**src/rtl/relay_ctrl_pkg.sv**
```systemverilog
// Shared types for the relay register-transfer control path: FSM states,
// register IDs on the control bus, and small sizing helpers.
package relay_ctrl_pkg;

    typedef enum logic [2:0] {
        IDLE,
        SEL,
        LOAD,
        HOLD,
        DONE
    } xfer_state_t;

    localparam int REG_ID_W = 4;
    typedef logic [REG_ID_W-1:0] reg_id_t;

    localparam reg_id_t REG_A    = 4'd0;
    localparam reg_id_t REG_B    = 4'd1;
    localparam reg_id_t REG_C    = 4'd2;
    localparam reg_id_t REG_D    = 4'd3;
    localparam reg_id_t REG_M1   = 4'd4;
    localparam reg_id_t REG_M2   = 4'd5;
    localparam reg_id_t REG_X    = 4'd6;
    localparam reg_id_t REG_Y    = 4'd7;
    localparam reg_id_t REG_J1   = 4'd8;
    localparam reg_id_t REG_J2   = 4'd9;
    localparam reg_id_t REG_INST = 4'd10;

    function automatic int max3(input int a, input int b, input int c);
        int m;
        m = (a > b) ? a : b;
        return (m > c) ? m : c;
    endfunction

endpackage

```
**src/rtl/onehot_dec.sv**
```systemverilog
// ID-to-strobe decoder: drives exactly one bit of vec when en is high,
// all zeros otherwise. IDs outside 0..N-1 decode to zero.
module onehot_dec #(
    parameter int N = 16,
    parameter int W = 4
) (
    input  logic [W-1:0] id,
    input  logic         en,
    output logic [N-1:0] vec
);

    genvar gi;
    generate
        for (gi = 0; gi < N; gi++) begin : g_bit
            assign vec[gi] = en && (id == W'(gi));
        end
    endgenerate

endmodule

```
**src/rtl/reg_xfer_seq.sv**
```systemverilog
// Register transfer sequencer: turns a (src, dst) command into a relay-safe
// sel/ld strobe sequence with ld strictly nested inside sel.
module reg_xfer_seq
    import relay_ctrl_pkg::*;
#(
    parameter int NREG       = 16,
    parameter int SETTLE_CYC = 2,
    parameter int LD_CYC     = 3,
    parameter int HOLD_CYC   = 1
) (
    input  logic                    clk,
    input  logic                    reset,
    input  logic                    start,
    input  logic [$clog2(NREG)-1:0] src,
    input  logic [$clog2(NREG)-1:0] dst,
    input  logic                    ld_en,
    output logic                    busy,
    output logic                    done,
    output logic                    err,
    output logic [NREG-1:0]         sel,
    output logic [NREG-1:0]         ld
);

    localparam int IDW = $clog2(NREG);
    localparam int CW  = $clog2(max3(SETTLE_CYC, LD_CYC, HOLD_CYC) + 1);

    xfer_state_t    state_reg, state_next;
    logic [CW-1:0]  cnt_reg, cnt_next;
    logic [IDW-1:0] src_reg, dst_reg;
    logic           ld_en_reg;
    logic           busy_reg, done_reg, err_reg;
    logic [NREG-1:0] sel_reg, ld_reg;

    logic           range_ok;
    logic           cmd_ok;
    logic           accept;
    logic           reject;
    logic [IDW-1:0] sel_id;
    logic           sel_on;
    logic           ld_on;
    logic [NREG-1:0] sel_dec;
    logic [NREG-1:0] ld_dec;

    // With a power-of-two register count every encodable ID is addressable.
    generate
        if (NREG == (1 << IDW)) begin : g_pow2
            assign range_ok = 1'b1;
        end else begin : g_npow2
            assign range_ok = (int'(src) < NREG) && (int'(dst) < NREG);
        end
    endgenerate

    assign cmd_ok = range_ok && !(ld_en && (src == dst));

    always_comb begin
        state_next = state_reg;
        cnt_next   = cnt_reg + 1'b1;
        accept     = 1'b0;
        reject     = 1'b0;
        case (state_reg)
            IDLE: begin
                cnt_next = '0;
                if (start) begin
                    if (cmd_ok) begin
                        accept     = 1'b1;
                        state_next = SEL;
                    end else begin
                        reject = 1'b1;
                    end
                end
            end
            SEL: begin
                if (cnt_reg == CW'(SETTLE_CYC - 1)) begin
                    state_next = ld_en_reg ? LOAD : HOLD;
                    cnt_next   = '0;
                end
            end
            LOAD: begin
                if (cnt_reg == CW'(LD_CYC - 1)) begin
                    state_next = HOLD;
                    cnt_next   = '0;
                end
            end
            HOLD: begin
                if (cnt_reg == CW'(HOLD_CYC - 1)) begin
                    state_next = DONE;
                    cnt_next   = '0;
                end
            end
            DONE: begin
                state_next = IDLE;
                cnt_next   = '0;
            end
            default: begin
                state_next = IDLE;
                cnt_next   = '0;
            end
        endcase
    end

    // Strobes are decoded from the next state so the registered outputs
    // change on the same edge as the state, without a cycle of lag.
    assign sel_id = accept ? src : src_reg;
    assign sel_on = (state_next == SEL) || (state_next == LOAD) || (state_next == HOLD);
    assign ld_on  = (state_next == LOAD);

    onehot_dec #(.N(NREG), .W(IDW)) u_sel_dec (
        .id  (sel_id),
        .en  (sel_on),
        .vec (sel_dec)
    );

    onehot_dec #(.N(NREG), .W(IDW)) u_ld_dec (
        .id  (dst_reg),
        .en  (ld_on),
        .vec (ld_dec)
    );

    always_ff @(posedge clk) begin
        if (reset) begin
            state_reg <= IDLE;
            cnt_reg   <= '0;
            src_reg   <= '0;
            dst_reg   <= '0;
            ld_en_reg <= 1'b0;
            busy_reg  <= 1'b0;
            done_reg  <= 1'b0;
            err_reg   <= 1'b0;
            sel_reg   <= '0;
            ld_reg    <= '0;
        end else begin
            state_reg <= state_next;
            cnt_reg   <= cnt_next;
            if (accept) begin
                src_reg   <= src;
                dst_reg   <= dst;
                ld_en_reg <= ld_en;
            end
            busy_reg <= (state_next != IDLE);
            done_reg <= (state_next == DONE);
            err_reg  <= reject;
            sel_reg  <= sel_dec;
            ld_reg   <= ld_dec;
        end
    end

    assign busy = busy_reg;
    assign done = done_reg;
    assign err  = err_reg;
    assign sel  = sel_reg;
    assign ld   = ld_reg;

endmodule

```
**config.mk**
```make
export PLATFORM = ihp-sg13g2
export DESIGN_NAME = reg_xfer_seq
export DESIGN_NICKNAME = d
export VERILOG_FILES = /design/src/rtl/relay_ctrl_pkg.sv /design/src/rtl/onehot_dec.sv /design/src/rtl/reg_xfer_seq.sv
export SDC_FILE = /design/constraint.sdc
export NUM_CORES = 1
export LEC_CHECK = 0
export BUFFER_PORTS_ARGS = -buffer_cell sg13g2_buf_4
export CORE_ASPECT_RATIO = 0.75
export CORE_MARGIN = 22
export CORE_UTILIZATION = 54
export CTS_CLUSTER_SIZE = 6
export DETAILED_ROUTE_END_ITERATION = 7
export PLACE_DENSITY_LB_ADDON = 0.08
export SLEW_MARGIN = 10
export SYNTH_ARGS = -nofsm -noshare
export SYNTH_HDL_FRONTEND = slang
export SYNTH_SLANG_ARGS = --single-unit
```
**constraint.sdc**
```tcl
create_clock -name clk -period 1.8 [get_ports clk]
set_input_delay 0.18 -clock clk [delete_from_list [all_inputs] [get_ports clk]]
set_output_delay 0.18 -clock clk [all_outputs]
set_load 0.02 [all_outputs]
```
**ihp-sg13g2_excerpts/config.mk**
```make
# From ihp-sg13g2/config.mk (excerpt)
# The design's config.mk overrides what is set with ?=.
export DONT_USE_CELLS += \
sg13g2_lgcp_1 \
sg13g2_sighold \
sg13g2_slgcp_1 \
sg13g2_dfrbp_2
export CORE_MARGIN ?= 17.5
export PLACE_DENSITY ?= 0.65
export MIN_ROUTING_LAYER    ?= Metal2
export MAX_ROUTING_LAYER    ?= Metal5
```
**ihp-sg13g2_excerpts/tech.lef**
```lef
# From ihp-sg13g2/lef/sg13g2_tech.lef (excerpt)
LAYER Metal2
  TYPE ROUTING ;
  DIRECTION VERTICAL ;
  PITCH 0.48 ;
  WIDTH 0.20 ;
END Metal2
LAYER Metal3
  TYPE ROUTING ;
  DIRECTION HORIZONTAL ;
  PITCH 0.42 ;
  WIDTH 0.20 ;
END Metal3
LAYER Metal4
  TYPE ROUTING ;
  DIRECTION VERTICAL ;
  PITCH 0.48 ;
  WIDTH 0.20 ;
END Metal4
LAYER Metal5
  TYPE ROUTING ;
  DIRECTION HORIZONTAL ;
  PITCH 0.42 ;
  WIDTH 0.20 ;
END Metal5
# From ihp-sg13g2/lef/sg13g2_stdcell.lef (excerpt)
SITE CoreSite
  CLASS CORE ;
  SIZE 0.48 BY 3.78 ;
END CoreSite
```
**ihp-sg13g2_excerpts/setRC.tcl**
```tcl
# From ihp-sg13g2/setRC.tcl (excerpt)
# Resistance in kohm and capacitance in pF, per um of wire. Final timing uses extracted values instead.
set_layer_rc -layer Metal2 -resistance 2.53519E-03 -capacitance 1.69121E-04
set_layer_rc -layer Metal3 -resistance 1.54329E-03 -capacitance 1.82832E-04
set_layer_rc -layer Metal4 -resistance 6.31424E-04 -capacitance 1.66454E-04
set_layer_rc -layer Metal5 -resistance 6.84051E-04 -capacitance 8.57431E-05
set_wire_rc -signal -resistance 2.07259E-03 -capacitance 1.73072E-04
set_wire_rc -clock -resistance 2.48603E-03 -capacitance 1.44812E-04
```
**ihp-sg13g2_excerpts/cells.lib**
```liberty
/* An excerpt, not the whole library; the values are those that the flow read. Cells: for some kinds
   of gate, the type with the most total area after synthesis of the first run. Some cells of the
   worst setup path after synthesis of the first run are included. Some of that path's arcs have
   their delay table, in full. Of an arc's conditions, only those that set its delay on the path are
   kept. The other tables are samples, cut to their first index points. Everything else is left out.
   */
/* ihp-sg13g2/lib/sg13g2_stdcell_typ_1p20V_25C.lib */
library (sg13g2_stdcell_typ_1p20V_25C) {
  delay_model : table_lookup;
  capacitive_load_unit (1,pf);
  leakage_power_unit : "1pW";
  time_unit : "1ns";
  voltage_unit : "1V";
  nom_temperature : 25;
  nom_voltage : 1.2;
  operating_conditions (sg13g2_stdcell_typ_1p20V_25C) {
    process : 1;
    temperature : 25;
    voltage : 1.2;
  }
  power_lut_template (POWER_7x7ds1) {
    variable_1 : input_transition_time;
    variable_2 : total_output_net_capacitance;
  }
  lu_table_template (TIMING_DELAY_7x7ds1) {
    variable_1 : input_net_transition;
    variable_2 : total_output_net_capacitance;
  }
  power_lut_template (passive_POWER_7x1ds1) {
    variable_1 : input_transition_time;
  }
  cell (sg13g2_dfrbpq_1) {
    area : 48.9888;
    cell_leakage_power : 510.516;
    pin (Q) {
      direction : "output";
      function : "IQ";
    }
    pin (CLK) {
      direction : "input";
      capacitance : 0.00276968;
      internal_power () {
        rise_power (passive_POWER_7x1ds1) {
          index_1 ("0.0186, 0.0966");
          values ( \
            "0.0110468, 0.0106605" \
          );
        }
      }
    }
    pin (D) {
      direction : "input";
      capacitance : 0.00141962;
    }
    pin (RESET_B) {
      direction : "input";
      capacitance : 0.00508666;
    }
    ff (IQ,IQN) {
      clear : "RESET_B'";
      clocked_on : "CLK";
      next_state : "D";
    }
  }
  cell (sg13g2_mux2_1) {
    area : 18.144;
    cell_leakage_power : 246.339;
    pin (X) {
      direction : "output";
      function : "(!S*A0)+(S*A1)";
    }
    pin (A0) {
      direction : "input";
      capacitance : 0.00278055;
    }
    pin (A1) {
      direction : "input";
      capacitance : 0.00288461;
    }
    pin (S) {
      direction : "input";
      capacitance : 0.00505031;
    }
  }
  cell (sg13g2_nand4_1) {
    area : 10.8864;
    pin (Y) {
      direction : "output";
      function : "!(A*B*C*D)";
      timing () {
        related_pin : "D";
        timing_sense : negative_unate;
        timing_type : combinational;
        cell_fall (TIMING_DELAY_7x7ds1) {
          index_1 ("0.0186, 0.0966, 0.174, 0.3294, 0.6408, 1.263, 2.5074");
          index_2 ("0.001, 0.0234, 0.039, 0.0648, 0.108, 0.18, 0.3");
          values ( \
            "0.0829563, 0.26089, 0.383439, 0.585524, 0.924268, 1.4886, 2.429", \
            "0.108794, 0.289985, 0.412895, 0.615797, 0.954387, 1.51909, 2.45905", \
            "0.1265, 0.313436, 0.436884, 0.639755, 0.978807, 1.54337, 2.48389", \
            "0.15249, 0.354015, 0.480567, 0.684932, 1.02435, 1.58912, 2.53059", \
            "0.187634, 0.422377, 0.557601, 0.77073, 1.11463, 1.68012, 2.62139", \
            "0.228723, 0.531543, 0.685669, 0.918641, 1.28188, 1.86062, 2.80524", \
            "0.284925, 0.693449, 0.885356, 1.15815, 1.56272, 2.18255, 3.1595" \
          );
        }
      }
    }
    pin (A) {
      direction : "input";
      capacitance : 0.00287103;
    }
    pin (B) {
      direction : "input";
      capacitance : 0.00301034;
    }
    pin (C) {
      direction : "input";
      capacitance : 0.00302907;
    }
    pin (D) {
      direction : "input";
      capacitance : 0.00299934;
    }
  }
  cell (sg13g2_nor4_1) {
    area : 10.8864;
    cell_leakage_power : 99.7618;
    pin (Y) {
      direction : "output";
      function : "!(A+B+C+D)";
      timing () {
        related_pin : "A";
        timing_sense : negative_unate;
        timing_type : combinational;
        cell_rise (TIMING_DELAY_7x7ds1) {
          index_1 ("0.0186, 0.0966, 0.174, 0.3294, 0.6408, 1.263, 2.5074");
          index_2 ("0.001, 0.0234, 0.039, 0.0648, 0.108, 0.18, 0.3");
          values ( \
            "0.11587, 0.382602, 0.56597, 0.868755, 1.37557, 2.22015, 3.62772", \
            "0.141161, 0.408673, 0.592505, 0.895954, 1.40331, 2.24826, 3.6561", \
            "0.158012, 0.427982, 0.612178, 0.915749, 1.42368, 2.26837, 3.67606", \
            "0.18102, 0.462158, 0.646941, 0.950795, 1.46273, 2.30383, 3.71338", \
            "0.208862, 0.519243, 0.710474, 1.01744, 1.52613, 2.37165, 3.78028", \
            "0.236476, 0.607658, 0.814623, 1.13724, 1.65633, 2.50466, 3.91235", \
            "0.267911, 0.735866, 0.97832, 1.33281, 1.88841, 2.76148, 4.1777" \
          );
        }
      }
      internal_power () {
        related_pin : "D";
        rise_power (POWER_7x7ds1) {
          index_1 ("0.0186, 0.0966");
          index_2 ("0.001, 0.0234");
          values ( \
            "0.00387126, 0.00420094", \
            "0.00368971, 0.00395253" \
          );
        }
      }
    }
    pin (A) {
      direction : "input";
      capacitance : 0.00298675;
    }
    pin (B) {
      direction : "input";
      capacitance : 0.003003;
    }
    pin (C) {
      direction : "input";
      capacitance : 0.00297233;
    }
    pin (D) {
      direction : "input";
      capacitance : 0.00283259;
    }
  }
  cell (sg13g2_xnor2_1) {
    area : 14.5152;
    pin (Y) {
      direction : "output";
      function : "!(A^B)";
      timing () {
        related_pin : "A";
        timing_sense : positive_unate;
        timing_type : combinational;
        when : "B";
        cell_rise (TIMING_DELAY_7x7ds1) {
          index_1 ("0.0186, 0.0966, 0.174, 0.3294, 0.6408, 1.263, 2.5074");
          index_2 ("0.001, 0.0234, 0.039, 0.0648, 0.108, 0.18, 0.3");
          values ( \
            "0.0729248, 0.140903, 0.184162, 0.255574, 0.375121, 0.574498, 0.906366", \
            "0.10391, 0.172873, 0.216345, 0.287862, 0.407449, 0.606753, 0.939012", \
            "0.125105, 0.195179, 0.238819, 0.31038, 0.43007, 0.62939, 0.961544", \
            "0.155739, 0.228027, 0.271689, 0.343391, 0.463161, 0.66248, 0.994477", \
            "0.198068, 0.277419, 0.320882, 0.392566, 0.512153, 0.711541, 1.04369", \
            "0.25358, 0.345386, 0.390384, 0.462101, 0.581458, 0.78095, 1.11214", \
            "0.325783, 0.438232, 0.486742, 0.560578, 0.68154, 0.882217, 1.21422" \
          );
        }
      }
    }
    pin (A) {
      direction : "input";
      capacitance : 0.00562179;
    }
    pin (B) {
      direction : "input";
      capacitance : 0.00508831;
    }
  }
}
```
**Word level (Yosys, flattened, before mapping)**

Cells that the tools add are included.

- $add $sub $neg: 1
- $mul: 0
- Divide/modulo/power cells: 0
- Magnitude comparators: 0
- Equal/unequal tests: 40
- Shift operators: 0
- Muxes and demuxes: 16
- Bitwise gates (word level): 2
- Reductions and logical operators: 41

Operators by type and width:

| operator | count |
|---|---|
| == test 4 bit (second input constant) | 16 |
| logical AND 1 bit | 33 |
| == test 4 x 3 -> 1 bit (second input constant) | 8 |
| == test 4 x 2 -> 1 bit (second input constant) | 4 |
| 2-to-1 mux 3 bit | 5 |
| == test 3 x 2 -> 1 bit (second input constant) | 4 |
| one-hot mux 3 bit (4 select lines) | 1 |
| == test 4 x 1 -> 1 bit (second input constant) | 2 |
| logical NOT 4 bit | 2 |
| == test 3 x 1 -> 1 bit (second input constant) | 2 |
| 2-to-1 mux 2 bit | 3 |
| one-hot mux 2 bit (3 select lines) | 1 |
| 2-to-1 mux 1 bit | 5 |
| == test 4 bit | 1 |
| 2-to-1 mux 4 bit | 1 |
| == test 3 bit (second input constant) | 1 |
| logical NOT 3 bit | 1 |
| nonzero test 3 bit | 1 |
| OR reduction 3 bit | 1 |
| adder 2 x 1 -> 2 bit (second input constant) | 1 |
| == test 2 x 1 -> 1 bit (second input constant) | 1 |
| == test 2 bit (second input constant) | 1 |
| logical NOT 2 bit | 1 |
| logical OR 1 bit | 2 |
| NOT 1 bit | 2 |

- Bits in registers: 49
- Latch bits: 0
- Bits in writable memories: 0
- ROM bits: 0
- Input port bits: 12
- Output and inout port bits: 35
- Word-level logic and storage cells: 110
- Memories: 0

**Logic depth before layout (Yosys ltp)**

Gate-level depths: netlist of the first run.

- Word-level depth: 9
- Mapped depth: 9

**By module**

Synthesis of the first run repeated with hierarchy kept, for this count alone.

- Cell total of the unflattened synthesis: 187
- Area total of the unflattened synthesis: 3761.2 um^2

By module, submodules not included:

| module | times used | cells an instance | area each (um^2) |
|---|---|---|---|
| reg_xfer_seq | 1 | 141 | 3333.0 |
| onehot_dec | 2 | 23 | 214.1 |

**Least setup slack after synthesis of the first run**

OpenSTA, ideal clock, no wires.

- Path type: input-to-reg
- From: input dst[3]
- To: register sel_reg[14] (netlist: sel[14])
- Setup time: 141 ps
- Data arrival time: 1212 ps
- Slack: 447 ps
- Stages: 6
- Buffers on the path: 1
- Cells stage by stage: xnor2_1 -> nand4_1 -> o21ai_1 -> mux2_2 -> buf_2 -> nor4_1

- Cells in the longest elaborated chain, start to end: 9

Ends and longest elaborated chain:

| element | line | text |
|---|---|---|
| from (decl) | reg_xfer_seq.sv:15 | `input logic [$clog2(NREG)-1:0] dst,` |
| == test 4 bit (*) | reg_xfer_seq.sv:53 | `assign cmd_ok = range_ok && !(ld_en && (src == dst));` |
| logical AND 1 bit (*) | reg_xfer_seq.sv:53 |  |
| 2-to-1 mux 3 bit | reg_xfer_seq.sv:64 | `if (cmd_ok) begin` |
| 2-to-1 mux 3 bit | reg_xfer_seq.sv:63 | `if (start) begin` |
| one-hot mux 3 bit (4 select lines) | reg_xfer_seq.sv:60 | `case (state_reg)` |
| == test 3 x 1 -> 1 bit / == test 3 x 2 -> 1 bit (equally long branches) | reg_xfer_seq.sv:104 | `assign sel_on = (state_next == SEL) \|\| (state_next == LOAD) \|\| (state_next == HOLD);` |
| logical OR 1 bit (2 in series) | reg_xfer_seq.sv:104 |  |
| logical AND 1 bit (*) | onehot_dec.sv:15 | `assign vec[gi] = en && (id == W'(gi));` |
| to (signal assigned) | reg_xfer_seq.sv:142 | `sel_reg <= sel_dec;` |
| to (decl) | reg_xfer_seq.sv:32 | `logic [NREG-1:0] sel_reg, ld_reg;` |

Mark *: on every way between the ends. The rest lies on a longest branch, timed or not.
A chain may end at the register's enable or synchronous reset.

**Final worst setup path of the first run**

- From: register state_reg[2]
- To: register sel_reg[6] (netlist: sel[6])

- Cells in the longest elaborated chain, start to end: 7

Ends and longest elaborated chain:

| element | line | text |
|---|---|---|
| from (decl) | reg_xfer_seq.sv:27 | `xfer_state_t state_reg, state_next;` |
| from (signal assigned) | reg_xfer_seq.sv:132 | `state_reg <= state_next;` |
| 2-to-1 mux 3 bit | reg_xfer_seq.sv:64 |  |
| 2-to-1 mux 3 bit | reg_xfer_seq.sv:63 |  |
| one-hot mux 3 bit (4 select lines) | reg_xfer_seq.sv:60 |  |
| == test 3 x 1 -> 1 bit / == test 3 x 2 -> 1 bit (equally long branches) | reg_xfer_seq.sv:104 |  |
| logical OR 1 bit (2 in series) | reg_xfer_seq.sv:104 |  |
| logical AND 1 bit (*) | onehot_dec.sv:15 |  |

Marks and branches as above.

**Use of the excerpt's cells after synthesis of the first run**

Cells by type:

| library cell | count | area of all instances (um^2) |
|---|---|---|
| dfrbpq_1 | 48 | 2351.5 |
| nor4_1 | 20 | 217.7 |
| mux2_1 | 8 | 145.2 |
| xnor2_1 | 5 | 72.6 |
| nand4_1 | 5 | 54.4 |
| types not in the excerpt (24) | 97 | 925.2 |
| total | 183 | 3766.6 |

**Slew, load and delay along the worst setup path after synthesis of the first run**

OpenSTA, ideal clock, no wires.

- Path type: input-to-reg
- Arrival at the input port: 0.1800 ns

Arc by arc:

| library cell | arc | transitions | input slew (ns) | load capacitance (pF) | arc delay (ns) |
|---|---|---|---|---|---|
| xnor2_1 | A -> Y | rise -> rise | 0.0000 | 0.0057 | 0.0797 |
| nand4_1 | D -> Y | rise -> fall | 0.0753 | 0.0120 | 0.1903 |
| o21ai_1 | A2 -> Y | fall -> rise | 0.1685 | 0.0240 | 0.2883 |
| mux2_2 | S -> X | rise -> fall | 0.2748 | 0.0026 | 0.2372 |
| buf_2 | A -> X | fall -> fall | 0.0360 | 0.0270 | 0.1042 |
| nor4_1 | A -> Y | fall -> rise | 0.0537 | 0.0014 | 0.1321 |

- Data arrival time: 1.2118 ns
- Required time: 1.6589 ns
- Slack: 0.4470 ns

==> run metrics, run 1 <==
outcome=finished, final reports clean; post-synthesis mux area share=under 10%; post-cts gate resize count=0; FF-to-FF setup slack=just under 0.3 ns; pre-CTS WS=between 0.15 and 0.2 ns; RSZ-0062 raised after global routing=no; tap cells=0; Overall Power=about 0.0021 W; worst hold-check path type=in -> reg; vias=1477; Compound-Gate Fraction of Synth Area=under 10%; Final #Nets=between 300 and 400; clk slew on worst S/H paths=0.04 ns; first-pass GRT wire length=just over 10000 um; YS warnings=1; Psw=between 0.0003 and 0.0004 W; Rel. slew slack=between 80% and 90%; Initial Utilization=roughly 58%; Global Route Usage Sum=5.622%; post-synth top area share=around 62%; setup TNS=0 ns; diode count=0; peak supply drop=~2.7 mV; routed vias/inst=roughly 5; HPWL after DPL=about 5300 um; final hold vios=0; DR pass1 iterations=4; Max Cap Viol=0; Mapped Area=approximately 3800 um2; core area=6532 um2; DRC=0; Setup Viol. Count Final=0; worst-skew pair later-pin latency=between 0.2 and 0.25 ns; share of cells above drive strength 1=a little over a fifth; Post-Synthesis Cells=~180; Worst Path Arrival=approximately 1.6 ns; part of the power in registers=~70%; post-route antenna net violation count=0; WL Metal2=about 3200 um; Final Skew=0.005054 ns; number of global-route vias before repair=1582; Starting DRT DRC Count=48; Root Driver=buf_4; r2r startpoint=state_reg[2]; simple-gate portion of the synthesized area=20.95%; XOR/XNOR share of the synthesized area=under 10%; H-Tree Depth=3; Die Ht=between 100 and 150 um; Yosys reg bits=48; chip width=around 140 um; setup ws final=approximately 0.30 ns; area of placed instances=roughly 4800 um2; Logic pwr share=a little over a tenth; largest cells by area after synthesis=dfrbpq_1 (62%), nor4_1 (5.8%), nor2_1 (4.4%); Int Power=about 0.0018 W; initial antenna violation count=0; post-synth cell types=29; Critical Path Source Type=register; Leakage=approximately 130 nW; critical path type=reg -> reg; min cycle time layout=1.503 ns; io pins=47; largest family of logic cells by synthesized area=simple AND/OR/NAND/NOR gates; fin. max-slew vios=0; Hold Buf Count CTS=0; Worst-Margin Slew=between 0.2 and 0.3 ns; Metal3 WL=~3100 um; most frequent cells in the layout=buf_4 (55), dfrbpq_1 (48), tiehi (48); cell count of the worst reg-to-reg path=6; Avg Cell Area, Syn=around 20 um2; critical path capture point=sel[6]; CP required=1.88 ns; area grow syn2layout=29.58%; buffers added on ports=46; Seq/Total Area, Yosys=between 60% and 70%; Inserted Clock Buffers=9; row count=18; crit path launch=state_reg[2]; die area=around 16000 um2; Clock power frac=between 10% and 20%; Final period util=between 80% and 90%; Fmax=approximately 0.67 GHz; pwr dens=approximately 430 nW/um2; clk buf depth=2; Final Cell Area=between 4000 and 5000 um2; CP Max Fanout=7; max-fanout violation count=0; most common cell after layout, fill and taps aside=buf_4; DR WL Metal4=between 20 and 30 um; drt total wl=between 6000 and 7000 um; post-CTS setup buffer count=0; Crit Reg-Reg Endpoint=sel[6]; pin count of the biggest net entering global routing=9; Hold WS=just over 0.1 ns; CTS tree=done; gpl congestion=around 0.5; wire per inst=about 22 um; clock sink count=48; GRT Residual Overflow=0; switching share of power=16.10%; crit end category=register; post-synth top area cell=dfrbpq_1
## power by group through the flow
stage | clock network [W] | registers [W] | logic, W
after global routing | 0.000434 | 0.00151 | 0.000249
final | 0.000388 | 0.00151 | 0.000226
after floorplan | 0 | 0.00153 | 0.000164
after global placement | 0 | 0.00152 | 0.000218
after CTS | 0.000401 | 0.00151 | 0.000224
after detailed placement | 0 | 0.00152 | 0.000223
## metal layers
metal	up-vias	part of all wire [%]	track usage, %
Metal5	-	0	0
Metal4	0	0.39	0
Metal3	6	49	9.714
Metal2	644	51	13.13
Metal1	827	-	-
## worst max-delay path: stages (launching register included)
cell,delay [ns]
dfrbpq_1,0.24
nand2b_1,0.17
nor3_1,0.22
o21ai_1,0.18
buf_1,0.19
mux2_2,0.20
nor4_1,0.16
## stage by stage
step,utilization [%],instances
final,74.72,287
after global routing,74.72,287
after CTS,74.72,287
after detailed placement,72.72,278
after global placement,72.72,278
after floorplan,-,230
## cells by family after synthesis
logic type / Yosys count
XOR/XNOR: 6
flip-flops: 48
multiplexers: 14
AND/OR/NAND/NOR: 86
buffers and inverters: 18
AO/OA/AOI/OAI: 10
other: 1
## synth_stat cells, drive strengths merged
master	n
or4	1
nand3b	1
nor3	1
xor2	1
o21ai	2
and4	1
a21o	3
nor2	23
nand4	5
nand2b	8
or2	3
dfrbpq	48
tiehi	1
a22oi	3
nor2b	13
nand2	6
xnor2	5
nor4	20
mux2	14
inv	9
a21oi	1
and2	3
buf	9
a221oi	1
nand3	1
## how the worst min path moves through the flow
stage / start / endpoint / depth (start not counted) / slack (ns)
after CTS: reset / cnt_reg[0] / 2 / 0.09
after detailed placement: cnt_reg[0] / cnt_reg[0] / 1 / 0.33
final: reset / cnt_reg[0] / 2 / 0.10
after global routing: reset / cnt_reg[0] / 2 / 0.08
after global placement: cnt_reg[0] / cnt_reg[0] / 1 / 0.33
after floorplan: cnt_reg[0] / cnt_reg[0] / 1 / 0.30
## area by class of cell
class,count,area (um2)
multi-input combinational,116,1254
timing repair buffer,57,747.5
clock buffer,9,130.6
inverter,9,48.99
fill,309,1651
sequential,48,2351
tie,48,348.4
Note: power is estimated with default switching activity, not from simulation.
==> inputs of run 2 (changes only) <==
CORE_UTILIZATION = 48   (was 54)
clock period = 1.25 ns   (was 1.8 ns; I/O delays follow)
==> run metrics, run 2 (same netlist as run 1, synthesis figures left out) <==
crit end category=register; Final #Nets=337 (+12%); Final Skew=0.004444 ns (-0.0006103 ns); most common cell after layout, fill and taps aside=buf_4; initial antenna violation count=0 (unchanged); DR pass1 iterations=4 (unchanged); first-pass GRT wire length=10500 um (+4.2%); switching share of power=17.06% (+0.96 points); DRC=0 (unchanged); Starting DRT DRC Count=56 (+17%); Root Driver=buf_4; buffers added on ports=46 (unchanged); crit path cell chain=nand2b_2 -> nor3_2 -> a221oi_1 -> buf_2 -> a21o_2 -> buf_2 -> nor4_1; RSZ-0062 raised after global routing=yes; DR WL Metal4=95 um (+280%); CP peak stage delay=0.19 ns (-0.05 ns); clock sink count=48 (unchanged); row count=20 (+2); Rel. slew slack=92.87% (+3.8 points); Inserted Clock Buffers=9 (unchanged); vias=1611 (+9.1%); chip width=146.3 um (+4.2%); HPWL after DPL=5412 um (+2.0%); GRT Residual Overflow=0 (unchanged); Global Route Usage Sum=5.509% (-0.11 points); fin. max-slew vios=0 (unchanged); area grow syn2layout=42.10%; Hold WS=0.04386 ns (-0.05856 ns); H-Tree Depth=3 (unchanged); dpl cells=307 (+10%); tap cells=0 (unchanged); diode count=0 (unchanged); Initial Utilization=48.96% (-8.7 points); critical path type=reg -> reg; area taken by multi-input logic gates=1375 um2 (+9.7%); Final period util=96.58% (+13 points); Max Cap Viol=0 (unchanged); post-route insts no fill=323 (+13%); area of placed instances=5044 um2 (+6.2%); number of global-route vias before repair=1678 (+6.1%); clk buf depth=2 (unchanged); core area=7693 um2 (+18%); Final Cell Area=5352 um2 (+9.7%); most used cell, CP=buf_2; share of cells above drive strength 1=29.41% (+7.8 points); Worst-Margin Slew=0.1788 ns (-0.09571 ns); routed vias/inst=4.988 (-3.1%); pwr dens=590.7 nW/um2 (+36%); drt total wl=6897 um (+7.5%); CP Max Fanout=6 (-1); WL Metal2=3550 um (+9.5%); final hold vios=0 (unchanged); Leakage=179.5 nW (+39%); Seq. cell area=2357 um2 (+0.23%); CTS tree=done; die area=17660 um2 (+8.1%); Hold Buf Count CTS=0 (unchanged); clk slew on worst S/H paths=0.05 ns (about the same); CP max-delay cell=dfrbpq_2; Clock power frac=18.2% (about the same); part of the power in registers=68.6% (-2.5 points); worst hold-check path type=in -> reg; gpl congestion=0.5221 (+2.5%); Logic pwr share=13.2% (+2.5 points); worst-skew pair later-pin latency=0.23 ns (about the same); min cycle time layout=1.207 ns (-0.2953 ns); Int Power=0.002622 W (+47%); Setup Viol. Count Final=0 (unchanged); peak supply drop=5.666 mV (+110%); max-fanout violation count=0 (unchanged); Psw=0.0005395 W (+58%); FILL cells=366 (+18%); Critical Path Source Type=register; pin count of the biggest net entering global routing=9 (unchanged); wire per inst=21.35 um (-4.5%); Die Ht=120.7 um (+3.8%); Metal3 WL=3251 um (+3.3%); outcome=finished, final reports clean; most frequent cells in the layout=buf_4 (60), tiehi (48), dfrbpq_1 (45); Worst Path Arrival=1.29 ns (-0.29 ns); io pins=47 (unchanged); post-route antenna net violation count=0 (unchanged); Fmax=0.8283 GHz (+24%); CP required=1.33 ns (-0.55 ns)
run 2: cell count changes in the layout (fill, tap and decap cells not counted), sizes merged:
cell and change:
buf +36
run 2: worst max-delay path, delay by kind of cell (launching register included):
kind / cells / cell delay [ns]
flops: 1 / 0.19
buf+inv: 2 / 0.23
compound gates: 2 / 0.28
simple gates: 3 / 0.36
run 2: final timing paths:
path,to,from,slack (ns),cells after the start
max,sel[13],state_reg[2],0.04,7
min,dst_reg[2],reset,0.04,2
max reg2reg,sel[13],state_reg[2],0.04,7
min reg2reg,cnt_reg[1],cnt_reg[1],0.38,2
run 2: layout make-up:
cell class	count	share of cell area [%]
inverters	9	0.9153
tie cells	48	6.508
repair buffers	93	20.41
clock buffers	9	2.441
multi-input cells	116	25.69
flip-flops and latches	48	44.03
run 2: power by group through the flow:
stage	sequential, W	combinational [W]	clock, W
4_1_cts	0.00217	0.000377	0.000595
3_3_place_gp	0.00219	0.000371	0
2_1_floorplan	0.00220	0.000250	0
5_1_grt	0.00217	0.000454	0.000653
3_5_place_dp	0.00219	0.000374	0
6_report	0.00217	0.000418	0.000575
run 2: per-stage QoR:
| step | total power (W) | util, % | setup slack [ns] | setup TNS [ns] |
|---|---|---|---|---|
| floorplan | 0.002448 | - | -0.02491 | -0.2180 |
| global placement | 0.002563 | 65.57 | -0.1496 | -2.526 |
| detailed placement | 0.002568 | 65.57 | -0.1532 | -3.649 |
| CTS | 0.003138 | 67.36 | 0.004469 | 0 |
| global route | 0.003276 | 69.58 | -0.03842 | -0.3311 |
| finish | 0.003162 | 69.58 | 0.04269 | 0 |
run 2: what timing repair did:
| item | in CTS | in global routing |
|---|---|---|
| endpoints found under the setup margin | 7 | 33 |
| setup buffers | 1 | 6 |
| gates resized for setup | 0 | 17 |
| pin swaps | 3 | 3 |
run 2: layer usage:
metal / share of wire (%) / track usage (%) / vias up
Metal1: - / - / 903
Metal2: 51 / 13.47 / 692
Metal3: 47 / 9.157 / 16
Metal4: 1.4 / 0 / 0
Metal5: 0 / 0 / -
==> inputs of run 3 (changes only) <==
--- a/config.mk
+++ b/config.mk
@@ -11,2 +11,3 @@
 export CORE_UTILIZATION = 48
+export CTS_CLUSTER_DIAMETER = 50
 export CTS_CLUSTER_SIZE = 6
--- a/constraint.sdc
+++ b/constraint.sdc
@@ -3,2 +3,2 @@
 set_output_delay 0.125 -clock clk [all_outputs]
-set_load 0.02 [all_outputs]
+set_load 0.01 [all_outputs]
==> run metrics, run 3 (same netlist as run 1, synthesis figures left out) <==
crit end category=register; diode count=0 (unchanged); area grow syn2layout=44.27%; pin count of the biggest net entering global routing=9 (unchanged); chip width=146.3 um (unchanged); Crit Reg-Reg Endpoint=sel[15]; Final Skew=0.007125 ns (+0.002681 ns); RSZ-0062 raised after global routing=yes; Worst-Margin Slew=0.1695 ns (-0.009243 ns); Die Ht=120.7 um (unchanged); gpl congestion=0.5223 (about the same); Worst Path Arrival=1.32 ns (+0.03 ns); Inserted Clock Buffers=9 (unchanged); r2r startpoint=state_reg[2]; routed vias/inst=4.875 (-2.3%); clock sink count=48 (unchanged); GRT Metal4 Usage=0% (unchanged); worst hold-check path type=in -> reg; Max Cap Viol=0 (unchanged); HPWL after DPL=5401 um (-0.20%); outcome=finished, final reports clean; wire per inst=21.30 um (-0.26%); min cycle time layout=1.244 ns (+0.03676 ns); Final #Nets=341 (+1.2%); Overall Power=0.003178 W (+0.50%); CTS tree=done; first-pass GRT wire length=10560 um (+0.55%); fin. max-slew vios=0 (unchanged); clk buf depth=2 (unchanged); Fmax=0.8038 GHz (-3.0%); max-fanout violation count=0 (unchanged); Leakage=174.0 nW (-3.1%); crit path launch=state_reg[2]; gr busiest metal=Metal2; row count=20 (unchanged); DR pass1 iterations=4 (unchanged); Global Route Usage Sum=5.457% (-0.052 points); pwr dens=584.8 nW/um2 (-1.0%); initial antenna violation count=0 (unchanged); setup TNS=0 ns (unchanged); post-route antenna net violation count=0 (unchanged); Rel. slew slack=93.24% (+0.37 points); GR Layer Usage Metal3=9.988% (+0.83 points); Root Driver=buf_4; FF-to-FF setup slack=0.006 ns (-0.04 ns); peak supply drop=4.360 mV (-23%); number of global-route vias before repair=1709 (+1.8%); vias=1594 (-1.1%); critical path type=reg -> reg; Critical Path Source Type=register; most frequent cells in the layout=buf_4 (58), tiehi (48), dfrbpq_1 (47); die area=17660 um2 (unchanged); H-Tree Depth=3 (unchanged); buffers added on ports=46 (unchanged); FILL cells=371 (+1.4%); worst-skew pair later-pin latency=0.23 ns (about the same); min-delay src=reset; core area=7693 um2 (unchanged); GRT Residual Overflow=0 (unchanged); Setup Viol. Count Final=0 (unchanged); cell count of the worst reg-to-reg path=7 (unchanged); clk slew on worst S/H paths=0.05 ns (about the same); Metal2 GRT Util=12.08% (-1.4 points); Hold Path Depth=2 (unchanged); share of cells above drive strength 1=29.05% (-0.36 points); drt total wl=6964 um (+0.97%); CP required=1.32 ns (about the same); io pins=47 (unchanged); Final period util=99.53% (+2.9 points); Initial Utilization=48.96% (unchanged); DRC=0 (unchanged); most common cell after layout, fill and taps aside=buf_4; tap cells=0 (unchanged); Worst Hold Path EP=dst_reg[2]; CP Max Fanout=7 (+1); final hold vios=0 (unchanged); Starting DRT DRC Count=42 (-25%)
-- run 3: changes by cell type in the layout (fill, tap and decap cells not counted), moves of 2 or more --
cell / previous run / this run
buf_1: 32 / 36
nor4_1: 11 / 7
nor4_2: 9 / 13
buf_4: 60 / 58
buf_8: 2 / 4
dfrbpq_1: 45 / 47
dfrbpq_2: 3 / 1
-- run 3: worst max-delay path by stage --
stage	endpoint	slack, ns
after floorplan	sel[14]	-0.02
after global placement	sel[6]	-0.17
after detailed placement	sel[6]	-0.20
after CTS	sel[14]	0.003
after global routing	sel[15]	-0.10
final	sel[15]	0.006
-- run 3: worst max-delay path, stage by stage, from the launching register on --
cell and delay [ns]:
dfrbpq_1 0.18, nand2b_2 0.13, nor3_2 0.14, a221oi_1 0.11, buf_2 0.12, a21o_2 0.18
buf_8 0.10, nor4_2 0.14
-- run 3: timing repair --
item | 4_1_cts | 5_1_grt
gates resized for setup | 4 | 11
setup buffers | 0 | 6
endpoints found under the setup margin | 8 | 28
pin swaps | 2 | 7
hold endpoints to repair | 0 | 0
hold buffers | 0 | 0
-- run 3: routing by layer --
| metal | wire [um] | up-vias |
|---|---|---|
| Metal5 | 0 | - |
| Metal4 | 135 | 0 |
| Metal3 | 3372 | 24 |
| Metal2 | 3456 | 661 |
| Metal1 | - | 909 |
-- run 3: metrics by stage --
stage | utilization, % | hold WS [ns] | worst slack (ns) | instance area [um2] | cells
2_1_floorplan | - | 0.2686 | -0.02491 | 4162 | 230
3_3_place_gp | 66.65 | 0.2940 | -0.1727 | 5127 | 312
3_5_place_dp | 66.65 | 0.2946 | -0.1965 | 5127 | 312
4_1_cts | 68.80 | 0.04606 | 0.003118 | 5293 | 321
5_1_grt | 70.64 | 0.03932 | -0.1009 | 5434 | 327
6_report | 70.64 | 0.05869 | 0.005926 | 5434 | 327
-- run 3: cell type report --
| type | instances | area, um2 | share of cell area [%] |
|---|---|---|---|
| Clock buffer | 9 | 130.6 | 2.404 |
| Inverter | 9 | 48.99 | 0.9015 |
| Multi-Input combinational cell | 116 | 1413 | 26.01 |
| Sequential cell | 48 | 2353 | 43.31 |
| Tie cell | 48 | 348.4 | 6.411 |
| Timing Repair Buffer | 97 | 1139 | 20.97 |
-- run 3: power breakdown --
group | switching, W | internal (W)
clock | 0.000308 | 0.000265
combinational | 0.000211 | 0.000227
sequential | 0.0000249 | 0.00214
